<file path="src/rtl/fetch_unit_pkg.sv">
// Shared fetch-stage definitions: NOP encoding, default reset PC and the IF/ID
// bundle that the decode stage also consumes.
package fetch_unit_pkg;

    localparam logic [31:0] NOP_INSTR        = 32'h0000_0000;
    localparam logic [31:0] DEFAULT_RESET_PC = 32'h0000_0000;

    typedef struct packed {
        logic [31:0] instr;
        logic [31:0] pc;
        logic        valid;
        logic        exc;
    } if_id_t;

endpackage

</file>
<file path="src/rtl/fetch_unit_if_id_reg.sv">
// IF/ID pipeline register: holds on stall; on flush captures a bubble that
// keeps the incoming PC.
module if_id_reg
    import fetch_unit_pkg::*;
(
    input  logic   clk,
    input  logic   reset,
    input  logic   stall,
    input  logic   flush,
    input  if_id_t d,
    output if_id_t q
);

    if_id_t q_q, q_d;

    always_comb begin
        q_d = q_q;
        if (!stall) begin
            if (flush) begin
                q_d.instr = NOP_INSTR;
                q_d.pc    = d.pc;
                q_d.valid = 1'b0;
                q_d.exc   = 1'b0;
            end else begin
                q_d = d;
            end
        end
    end

    always_ff @(posedge clk) begin
        if (!reset) begin
            q_q <= '0;
        end else begin
            q_q <= q_d;
        end
    end

    assign q = q_q;

endmodule

</file>
<file path="src/rtl/fetch_unit.sv">
// Instruction-fetch stage: PC, next-PC selection, range/alignment checks and
// the IF/ID register. Macro BRANCH_DELAY_SLOT_EN keeps the delay-slot word.
module fetch_unit
    import fetch_unit_pkg::*;
#(
    parameter logic [31:0] RESET_PC = DEFAULT_RESET_PC,
    parameter int unsigned IM_WORDS = 4096
) (
    input  logic        clk,
    input  logic        reset,
    input  logic        stall,
    input  logic        redirect,
    input  logic [31:0] redirect_pc,
    input  logic [31:0] F_instr,
    output logic [31:0] F_pc,
    output logic [31:0] D_instr,
    output logic [31:0] D_pc,
    output logic        D_valid,
    output logic        D_exc
);

    logic [31:0] pc_q, pc_d;
    logic        misalign_q, misalign_d;
    logic        out_of_range;
    logic        fetch_exc;
    logic        flush;
    if_id_t      fetch_word;
    if_id_t      d_word;

    // Word index compared at 32 bits so any IM_WORDS value is well defined.
    assign out_of_range = ({2'b00, pc_q[31:2]} >= IM_WORDS);
    assign fetch_exc    = out_of_range | misalign_q;

    always_comb begin
        pc_d       = pc_q;
        misalign_d = misalign_q;
        if (!stall) begin
            if (redirect) begin
                pc_d       = {redirect_pc[31:2], 2'b00};
                misalign_d = (redirect_pc[1:0] != 2'b00);
            end else begin
                pc_d       = pc_q + 32'd4;
                misalign_d = 1'b0;
            end
        end
    end

    always_ff @(posedge clk) begin
        if (!reset) begin
            pc_q       <= RESET_PC;
            misalign_q <= 1'b0;
        end else begin
            pc_q       <= pc_d;
            misalign_q <= misalign_d;
        end
    end

    always_comb begin
        fetch_word.instr = fetch_exc ? NOP_INSTR : F_instr;
        fetch_word.pc    = pc_q;
        fetch_word.valid = 1'b1;
        fetch_word.exc   = fetch_exc;
    end

`ifdef BRANCH_DELAY_SLOT_EN
    assign flush = 1'b0;
`else
    assign flush = redirect;
`endif

    if_id_reg u_if_id_reg (
        .clk   (clk),
        .reset (reset),
        .stall (stall),
        .flush (flush),
        .d     (fetch_word),
        .q     (d_word)
    );

    assign F_pc    = pc_q;
    assign D_instr = d_word.instr;
    assign D_pc    = d_word.pc;
    assign D_valid = d_word.valid;
    assign D_exc   = d_word.exc;

endmodule
</file>
<file path="config.mk">
export PLATFORM = asap7
export DESIGN_NAME = fetch_unit
export DESIGN_NICKNAME = d
export VERILOG_FILES = /design/src/rtl/fetch_unit_pkg.sv /design/src/rtl/fetch_unit_if_id_reg.sv /design/src/rtl/fetch_unit.sv
export SDC_FILE = /design/constraint.sdc
export NUM_CORES = 1
export LEC_CHECK = 0
export ABC_AREA = 1
export BUFFER_PORTS_ARGS = -buffer_cell BUFx4_ASAP7_75t_R
export CORE_AREA = 1 1 21.5 11.5
export CORNER = BC
export CTS_CLUSTER_SIZE = 30
export DETAILED_ROUTE_END_ITERATION = 8
export DIE_AREA = 0 0 22.5 12.5
export MAX_ROUTING_LAYER = M5
export SLEW_MARGIN = 20
export SYNTH_ARGS = -nofsm -noshare
export SYNTH_HDL_FRONTEND = slang
export SYNTH_SLANG_ARGS = --single-unit
</file>
<file path="constraint.sdc">
# times in ps, capacitances in fF
create_clock -name clk -period 520 [get_ports clk]
set_clock_uncertainty 5 [all_clocks]
set_input_delay 104 -clock clk [delete_from_list [all_inputs] [get_ports clk]]
set_output_delay 104 -clock clk [all_outputs]
set_load 1 [all_outputs]
</file>
==> key figures, run 1 <==
CTS
  • H-tree lvl count: 3
  • PostCTS Resize Cnt: 0
  • Clock root cell: BUFx4
  • Setup Fix Bufs, Post-CTS: 0
  • CTS tree: built
  • CTS Hold Bufs: 0
  • Clock slew at reported path FFs: 21 ps
  • Clk buf depth: 2
  • Clock sinks: 95
  • Clk Latency, worst-skew pair: 50 ps
  • Total CTS buffers: 9

Pwr
  • Pleak: 63.59 nW
  • Pwr per Cell Area: 6267 mW/mm²
  • Peak supply drop: 2.092 mV

Logic synthesis
  • Dominant cells by area after synthesis: DFFHQNx1, NAND2x1, OA21x2
  • Compound-gate portion of the synthesized area: 25.11%
  • Post-synthesis register bit count: 95
  • Register area share after synthesis: 33.43%
  • Synth top cells by count: INVx1, DFFHQNx1, NAND2x1
  • Largest family of logic cells by synthesized area: simple AND/OR/NAND/NOR gates
  • Post-synth top area cell: DFFHQNx1
  • Cell count after synthesis: 689
  • Unique masters post-synth: 24
  • Asr flop ratio synth: 0%
  • Top-count cell post-synth: INVx1
  • Yosys top cell area share: 33.43%
  • Top FF cell, synth: DFFHQNx1
  • Synth Warn #: 1
  • Post-synthesis adder-cell area fraction: 0%
  • Synthesized area: 82.87 µm²
  • Avg Inst Size Synth: 0.1203 µm²
  • Simple-gate share of the synthesized area: 30.52%
  • XOR/XNOR share of the synthesized area: 0.1935%

Worst setup path
  • R2r setup slk: 251 ps
  • Crit end category: flop
  • Startpoint types: flop
  • Critical Path AT: 302 ps
  • Worst Path Required: 553 ps
  • Crit-path max FO: 17
  • Crit path kind: flop to flop

Floorplan
  • Total core area: 210.0 µm²
  • Chip Height: 12.50 µm
  • Ports: 166
  • Initial Util: 39.47%
  • FP Rows: 38
  • Die Span X: 22.50 µm
  • Die ar.: 281.3 µm²

Timing
  • RSZ-0062 raised after global routing: no
  • Hold Violations, Final: 0
  • Setup TNS: 0 ps
  • Final period util: 51.82%
  • Final setup viols: 0
  • Max Slew Vio Count: 0
  • Worst setup margin: 250.5 ps
  • Max frequency: 3.711 GHz
  • Final Critical Period: 269.5 ps
  • Max_slew headroom: 42.24%
  • Least-Margin Pin Slew: 184.8 ps

Route
  • Per-cell routed wire length: 2.258 µm
  • Drt pass-1 iters: 4
  • M3 wire length: 777 µm
  • Starting DRC count in detailed routing: 54
  • DRT M2 WL: 943 µm
  • DR DRC count: 0
  • Routed WL: 2037 µm
  • WL M4: 212 µm
  • Via density: 6.916
  • Via count: 6238
  • ANT nets after route: 0

Job
  • Max-cap violation count: 0

Final layout
  • ANT cells: 0
  • Layout cell share with drive strength beyond 1: 37.53%
  • P&R area growth vs syn: 21.36%
  • Nets: 889

Status
  • Status: finished clean

Global routing
  • Vias in the first global route: 6075
  • Largest net degree at the start of global routing: 63
  • GR Overflow Total: 0
  • First-pass GRT wire length: 3175 µm
  • Tot GR Track Use: 11.84%

Min path
  • Worst Hold Class: flop to flop

Placed design
  • Dpl hpwl: 1569 µm
  • Pre-CTS setup slack: 216.7 ps
  • Count of input and output buffers: 161
  • Gpl congestion: 0.6440
[where the power goes]
| group | internal [W] | total (W) | switching [W] | leakage [nW] |
|---|---|---|---|---|
| Clock | 0.0000907 | 0.000186 | 0.0000951 | 1.59 |
| Sequential | 0.000288 | 0.000299 | 0.0000102 | 15.5 |
| Combinational | 0.0000683 | 0.000146 | 0.0000774 | 46.5 |
[area by class of cell]
class	instances	area, µm²
fill	1125	109.4
multi-input combinational	428	46.26
sequential	95	27.70
timing repair buffer	168	17.22
inverter	115	5.045
tap	76	2.216
clock buffer	15	1.881
tie	4	0.1750
clock inverter	1	0.07290
[per-layer routing]
| metal | vias to the layer above | track usage, % | share of wire [%] |
|---|---|---|---|
| M1 | 2445 | - | - |
| M6 | 0 | - | 0 |
| M3 | 377 | 14.53 | 38 |
| M5 | 0 | 3.017 | 5.2 |
| M2 | 3306 | 23.18 | 46 |
| M7 | - | - | 0 |
| M4 | 110 | 4.139 | 10 |
[flip-flops by register name, summed over array words and instances, names as in the netlist]
name           flops
misalign_q         1
u_if_id_reg.q     64
F_pc              30
[path summary, 6_finish.rpt]
path | start | to | depth (start not counted)
hold / removal | u_if_id_reg.q[65] | u_if_id_reg.q[65] | 3
setup / recovery | F_pc[28] | u_if_id_reg.q[37] | 5
hold reg to reg | u_if_id_reg.q[65] | u_if_id_reg.q[65] | 3
setup reg to reg | F_pc[28] | u_if_id_reg.q[37] | 5
[critical path, stage by stage (launching register included)]
cell,delay [ps]
DFFHQNx1,56
AND3x1,28
AND4x1,91
BUFx6f,36
NAND3x1,13
AOI21x1,13
[stage by stage]
| stage | power (W) | instances | hold WS [ps] | instance area, µm² | utilization [%] |
|---|---|---|---|---|---|
| after floorplan | 0.0004119 | 692 | 41.67 | 83.00 | - |
| after CTS | 0.0006357 | 902 | 40.71 | 100.6 | 47.90 |
| after global placement | 0.0004556 | 886 | 40.33 | 98.62 | 46.97 |
| final | 0.0006303 | 902 | 40.33 | 100.6 | 47.90 |
| after global routing | 0.0006484 | 902 | 42.52 | 100.6 | 47.90 |
| after detailed placement | 0.0004563 | 886 | 40.37 | 98.62 | 46.97 |
[layout by cell type, fill, tap and decap left out]
| cell | synthesis | layout |
|---|---|---|
| AND2x2 | 37 | 37 |
| AND3x1 | 11 | 11 |
| AND4x1 | 5 | 5 |
| AO21x1 | 6 | 6 |
| AO22x1 | 8 | 8 |
| AOI21x1 | 58 | 58 |
| AOI22x1 | 21 | 21 |
| BUFx12 | 0 | 3 |
| BUFx2 | 43 | 2 |
| BUFx3 | 4 | 4 |
| BUFx4 | 0 | 170 |
| BUFx4f | 3 | 1 |
| BUFx6f | 0 | 3 |
| DFFHQNx1 | 95 | 95 |
| INVx1 | 115 | 114 |
| INVx2 | 0 | 1 |
| INVx3 | 0 | 1 |
| NAND2x1 | 90 | 90 |
| NAND2x2 | 6 | 6 |
| NAND3x1 | 45 | 45 |
| NOR2x1 | 45 | 45 |
| NOR2x2 | 3 | 3 |
| NOR3x1 | 1 | 1 |
| OA211x2 | 2 | 2 |
| OA21x2 | 75 | 75 |
| OAI21x1 | 13 | 13 |
| OR2x2 | 1 | 1 |
| TIELOx1 | 1 | 4 |
| XOR2x2 | 1 | 1 |
[kinds of logic (layout without fill, tap and decap cells)]
logic type / after synthesis / count (layout)
buffers and inverters: 165 / 299
AND/OR/NAND/NOR: 244 / 244
AO/OA/AOI/OAI: 183 / 183
flip-flops: 95 / 95
XOR/XNOR: 1 / 1
other: 1 / 4
No activity file was read; power rests on OpenSTA's default activity.
==> run 2: changes to the inputs <==
- ABC_AREA: 1 -> 0
- CORE_AREA: 1 1 21.5 11.5 -> 1 1 20.6 11.1
- DIE_AREA: 0 0 22.5 12.5 -> 0 0 21.6 12.1
- PLACE_DENSITY: unset -> 0.66
- clock period: 520 -> 240 ps (I/O delays scaled with it)
==> run 2 against run 1 <==
Effect of this change: die area is 7.1% lower; via count grew 2.3%; fmax up 24%; global-route usage decreased by 0.077 points; sequential power increased by 120%; largest cell class unchanged.
==> key figures, run 2 <==
Pwr
  • Part of the power in the clock network: 35.7%
  • Pwr per Cell Area: 15250 mW/mm²
  • Switching pwr: 0.0003703 W
  • Power after layout: 0.001439 W
  • Peak supply drop: 5.257 mV
  • Power Internal: 0.001069 W
  • Power share of the combinational group: 19.2%
  • Sequential power share: 45.2%
  • Switching share of power: 25.73%
  • Pleak: 60.71 nW

Worst setup path
  • Worst Path Required: 278 ps
  • Startpoint types: flop
  • Crit-path cells: AND4x1 -> AND5x2 -> AND5x1 -> OA21x2
  • R2r startpoint: F_pc[21]
  • Critical Path Start: F_pc[21]
  • Crit-path slowest cell: AND5x2
  • Crit-path max FO: 33
  • Critical Path AT: 254 ps
  • Critical Path Max Stage Delay: 62 ps
  • Crit end category: flop
  • Crit path kind: flop to flop

CTS
  • PostCTS Resize Cnt: 0
  • Clock slew at reported path FFs: 22 ps
  • Total CTS buffers: 9
  • Clock sinks: 95
  • Clock root cell: BUFx4
  • H-tree lvl count: 3
  • CTS Hold Bufs: 0
  • Clk Latency, worst-skew pair: 52 ps
  • CTS tree: built
  • Setup Fix Bufs, Post-CTS: 0
  • Clk buf depth: 2

Floorplan
  • Initial Util: 38.66%
  • Total core area: 195.3 µm²
  • Ports: 166
  • Chip Height: 12.10 µm
  • Die Span X: 21.60 µm
  • Die ar.: 261.4 µm²
  • FP Rows: 37

Timing
  • Final Critical Period: 216.7 ps
  • Worst setup margin: 23.26 ps
  • Max_slew headroom: 19.14%
  • Hold Violations, Final: 0
  • Final period util: 90.31%
  • Final setup viols: 0
  • Max Slew Vio Count: 0
  • Least-Margin Pin Slew: 258.7 ps
  • Max frequency: 4.614 GHz
  • RSZ-0062 raised after global routing: no
  • Setup TNS: 0 ps

Status
  • Status: finished clean

Global routing
  • Vias in the first global route: 5917
  • First-pass GRT wire length: 3006 µm
  • Tot GR Track Use: 11.77%
  • GR Overflow Total: 0
  • Largest net degree at the start of global routing: 93

Route
  • ANT nets after route: 0
  • Via density: 7.737
  • Drt pass-1 iters: 4
  • Starting DRC count in detailed routing: 129
  • DR DRC count: 0
  • Via count: 6383
  • Per-cell routed wire length: 2.393 µm
  • Routed WL: 1974 µm

Logic synthesis
  • Synthesized area: 75.50 µm²
  • Dominant cells by area after synthesis: DFFHQNx1, OA211x2, OA21x2
  • Cell count after synthesis: 608
  • Post-synth top area cell: DFFHQNx1
  • Post-synthesis register bit count: 95
  • Unique masters post-synth: 35
  • Register area share after synthesis: 36.69%
  • Avg Inst Size Synth: 0.1242 µm²
  • Top FF cell, synth: DFFHQNx1
  • Yosys top cell area share: 36.69%
  • Synth Warn #: 1
  • Synth top cells by count: INVx1, DFFHQNx1, BUFx2
  • Top-count cell post-synth: INVx1
  • Asr flop ratio synth: 0%

Final layout
  • Final core occ: 48.33%
  • Finished Layout Cells: 825
  • Filler instances: 981
  • Layout cell share with drive strength beyond 1: 46.34%
  • Most frequent cells in the layout: BUFx4, INVx1, DFFHQNx1, OA21x2, AND2x2
  • Number of flip-flops in the largest register: 64
  • Nets: 814
  • ANT cells: 0
  • Commonest non-fill, non-tap cell in the layout: BUFx4
  • P&R area growth vs syn: 25.01%

Placed design
  • Gpl congestion: 0.6658
  • Count of input and output buffers: 161
  • Dpl hpwl: 1462 µm
  • Pre-CTS setup slack: 24.93 ps
  • Placed Instances: 809

Min path
  • Worst Hold Launch: redirect_pc[26]
  • Worst Hold Class: primary input to flop

Job
  • Max-cap violation count: 0
## run 2: stage by stage
stage,cell area [µm²],hold WS [ps]
after floorplan,75.63,35.38
after global placement,91.69,37.67
after detailed placement,91.69,36.95
after CTS,94.38,7.671
after global routing,94.38,7.469
final,94.38,10.10
## run 2: cells by family after synthesis
kind of cell           Yosys count  share of synthesized area, %
buffers and inverters          159                         11.84
and+or+nand+nor                192                         25.11
other                            1                       0.05794
DFF                             95                         36.69
AOI/OAI and AO/OA              161                         26.30
## run 2: worst paths after layout
| kind | endpoint | slack, ps | cells past startpoint |
|---|---|---|---|
| worst max-delay path | u_if_id_reg.q[51] | 23 | 4 |
| worst min-delay path | F_pc[26] | 10 | 3 |
| worst max register to register | u_if_id_reg.q[51] | 23 | 4 |
| worst min register to register | u_if_id_reg.q[1] | 38 | 1 |
## run 2: critical path: cells and delay by family (launching register included)
kind / cells / cell delay [ps]
flip-flops: 1 / 52
AND/OR/NAND/NOR: 3 / 128
AO/OA/AOI/OAI: 1 / 17
## run 2: area by class of cell
| cell class | instances | area (µm²) | area share (%) |
|---|---|---|---|
| flip-flops and latches | 95 | 27.70 | 29.35 |
| clock buffers | 15 | 2.610 | 2.765 |
| clock inverters | 1 | 0.07290 | 0.07724 |
| multi-input cells | 353 | 38.81 | 41.12 |
| repair buffers | 183 | 18.47 | 19.57 |
| inverters | 100 | 4.374 | 4.635 |
| tie cells | 4 | 0.1750 | 0.1854 |
| well taps | 74 | 2.158 | 2.286 |
## run 2: routing by layer
metal  wire, µm  vias up  part of all wire (%)  global-route usage (%)
M7            0        -                     0                       -
M6            0        0                     0                       -
M5          100        0                   5.1                   3.036
M4          238      117                    12                   4.590
M3          757      498                    38                   14.12
M2          878     3358                    44                   23.20
M1            -     2410                     -                       -
## run 2: power by group through the flow
| stage | clock network (W) | logic [W] | registers, W |
|---|---|---|---|
| 2_1_floorplan | 0 | 0.000174 | 0.000670 |
| 3_3_place_gp | 0 | 0.000272 | 0.000673 |
| 3_5_place_dp | 0 | 0.000274 | 0.000674 |
| 4_1_cts | 0.000516 | 0.000275 | 0.000650 |
| 5_1_grt | 0.000532 | 0.000287 | 0.000652 |
| 6_report | 0.000513 | 0.000276 | 0.000650 |
==> run 3: changes to the inputs <==
- CORE_AREA: 1 1 20.6 11.1 -> 1 1 14.9 15.1
- DIE_AREA: 0 0 21.6 12.1 -> 0 0 15.9 16.1
==> run 3 against run 2 <==
Effect of this change: count of clock-buffer cells in the layout is 1 lower; clock power is 13% lower; critical path type is now flop to output pin; largest power group unchanged; highest routed layer unchanged; sequential share of layout area is 0.19 points lower; worst setup slack better by 5.8 ps.
==> key figures, run 3 (synthesized netlist as in run 2, its figures left out) <==
Timing
  • Worst setup margin: 29.06 ps
  • Max Slew Vio Count: 0
  • Final setup viols: 0
  • Max frequency: 4.741 GHz
  • Hold Violations, Final: 0
  • Final period util: 87.89%
  • RSZ-0062 raised after global routing: no
  • Setup TNS: 0 ps
  • Max_slew headroom: 68.42%
  • Least-Margin Pin Slew: 101.1 ps
  • Final Critical Period: 210.9 ps

Worst setup path
  • Critical Path AT: 158 ps
  • Critical Path Max Stage Delay: 61 ps
  • Crit path kind: flop to output pin
  • Crit end category: output pin
  • Crit-path cells: INVx1 -> BUFx4
  • Worst Path Required: 187 ps
  • Crit-path max FO: 9
  • R2r setup slk: 29 ps
  • FF-to-FF End: u_if_id_reg.q[59]
  • Crit-path slowest cell: DFFHQNx1
  • Number of cells on the worst reg-to-reg path: 5
  • R2r startpoint: F_pc[14]
  • Startpoint types: flop

Final layout
  • P&R area growth vs syn: 25.82%
  • Commonest non-fill, non-tap cell in the layout: BUFx4
  • Most frequent cells in the layout: BUFx4, INVx1, DFFHQNx1, OA21x2, AND2x2
  • Number of flip-flops in the largest register: 64
  • Layout cell share with drive strength beyond 1: 46.12%
  • Finished Layout Cells: 850
  • Nets: 811
  • ANT cells: 0

Route
  • M3 wire length: 901 µm
  • Drt pass-1 iters: 5
  • Per-cell routed wire length: 2.331 µm
  • DRT M2 WL: 773 µm
  • Routed WL: 1981 µm
  • DR DRC count: 0
  • Via density: 7.448
  • Starting DRC count in detailed routing: 135
  • Via count: 6331
  • ANT nets after route: 0
  • WL M4: 206 µm

Pwr
  • Power share of the combinational group: 20.1%
  • Pwr per Cell Area: 14480 mW/mm²
  • Switching share of power: 26.89%
  • Sequential power share: 47.3%
  • Switching pwr: 0.0003699 W
  • Pleak: 60.54 nW
  • Power Internal: 0.001006 W
  • Part of the power in the clock network: 32.6%
  • Peak supply drop: 4.038 mV

Floorplan
  • FP Rows: 51
  • Total core area: 190.4 µm²
  • Ports: 166
  • Die Span X: 15.90 µm
  • Chip Height: 16.10 µm
  • Die ar.: 256.0 µm²
  • Initial Util: 39.66%

Status
  • Status: finished clean

CTS
  • Setup Fix Bufs, Post-CTS: 0
  • Clock root cell: BUFx4
  • Clock sinks: 95
  • CTS Hold Bufs: 0
  • Clock slew at reported path FFs: 22 ps
  • PostCTS Resize Cnt: 0
  • Clk Latency, worst-skew pair: 50 ps
  • Clk buf depth: 2
  • CTS tree: built
  • H-tree lvl count: 3
  • Total CTS buffers: 9

Min path
  • Worst Hold Launch: redirect_pc[26]
  • Worst Hold Class: primary input to flop
  • Hold depth: 3
  • Hold Path Sink: F_pc[26]

Placed design
  • Gpl congestion: 0.6056
  • Placed Instances: 834
  • Dpl hpwl: 1436 µm
  • Pre-CTS setup slack: 29.95 ps
  • Count of input and output buffers: 161

Job
  • Max-cap violation count: 0

Global routing
  • Vias in the first global route: 5918
  • Tot GR Track Use: 11.95%
  • Largest net degree at the start of global routing: 115
  • GR Overflow Total: 0
  • First-pass GRT wire length: 3031 µm
## run 3: changes by cell type in the layout (fill, tap and decap cells not counted), sizes merged
cell / before / now
BUF: 198 / 194
INV: 101 / 102
## run 3: through the flow
| stage | total power [W] | hold WS (ps) | utilization (%) | instance area [µm²] |
|---|---|---|---|---|
| 2_1_floorplan | 0.0008449 | 35.38 | - | 75.63 |
| 6_report | 0.001376 | 11.92 | 49.90 | 94.99 |
| 5_1_grt | 0.001412 | 9.413 | 49.90 | 94.99 |
| 3_3_place_gp | 0.0009495 | 37.50 | 48.71 | 92.71 |
| 4_1_cts | 0.001382 | 10.26 | 49.90 | 94.99 |
| 3_5_place_dp | 0.0009514 | 36.88 | 48.71 | 92.71 |
## run 3: worst max path at each step
stage                        start           endpoint  slack (ps)  depth (start not counted)
final                     F_pc[13]           F_pc[13]          29                          2
after global routing      F_pc[13]           F_pc[13]          23                          2
after CTS                 F_pc[24]           F_pc[24]          29                          2
after detailed placement   F_pc[5]           F_pc[22]          30                          5
after global placement     F_pc[8]           F_pc[22]          33                          5
after floorplan           F_pc[14]  u_if_id_reg.q[56]          43                          5
## run 3: power by group through the flow
stage / logic, W / clock network, W / registers (W)
final: 0.000276 / 0.000448 / 0.000651
after global routing: 0.000289 / 0.000470 / 0.000653
after CTS: 0.000278 / 0.000453 / 0.000651
after detailed placement: 0.000277 / 0 / 0.000675
after global placement: 0.000275 / 0 / 0.000674
after floorplan: 0.000174 / 0 / 0.000670
## run 3: metal layers
metal	up-vias	track usage (%)	part of all wire (%)
M7	-	-	0
M6	0	-	0
M5	0	3.324	5.0
M4	110	3.192	10
M3	459	17.15	45
M2	3358	21.44	39
M1	2404	-	-
## run 3: cell type report
cell class	count	area, µm²
Inverter	100	4.374
Clock inverter	2	0.1750
Fill cell	1007	95.37
Clock buffer	14	2.100
Sequential cell	95	27.70
Timing Repair Buffer	180	18.68
Tie cell	4	0.1750
Tap cell	102	2.974
Multi-Input combinational cell	353	38.81
## run 3: critical path, delay by kind of cell, from the launching register on
kind / cells / cell delay, ps
buffers and inverters: 2 / 47
flip-flops: 1 / 61
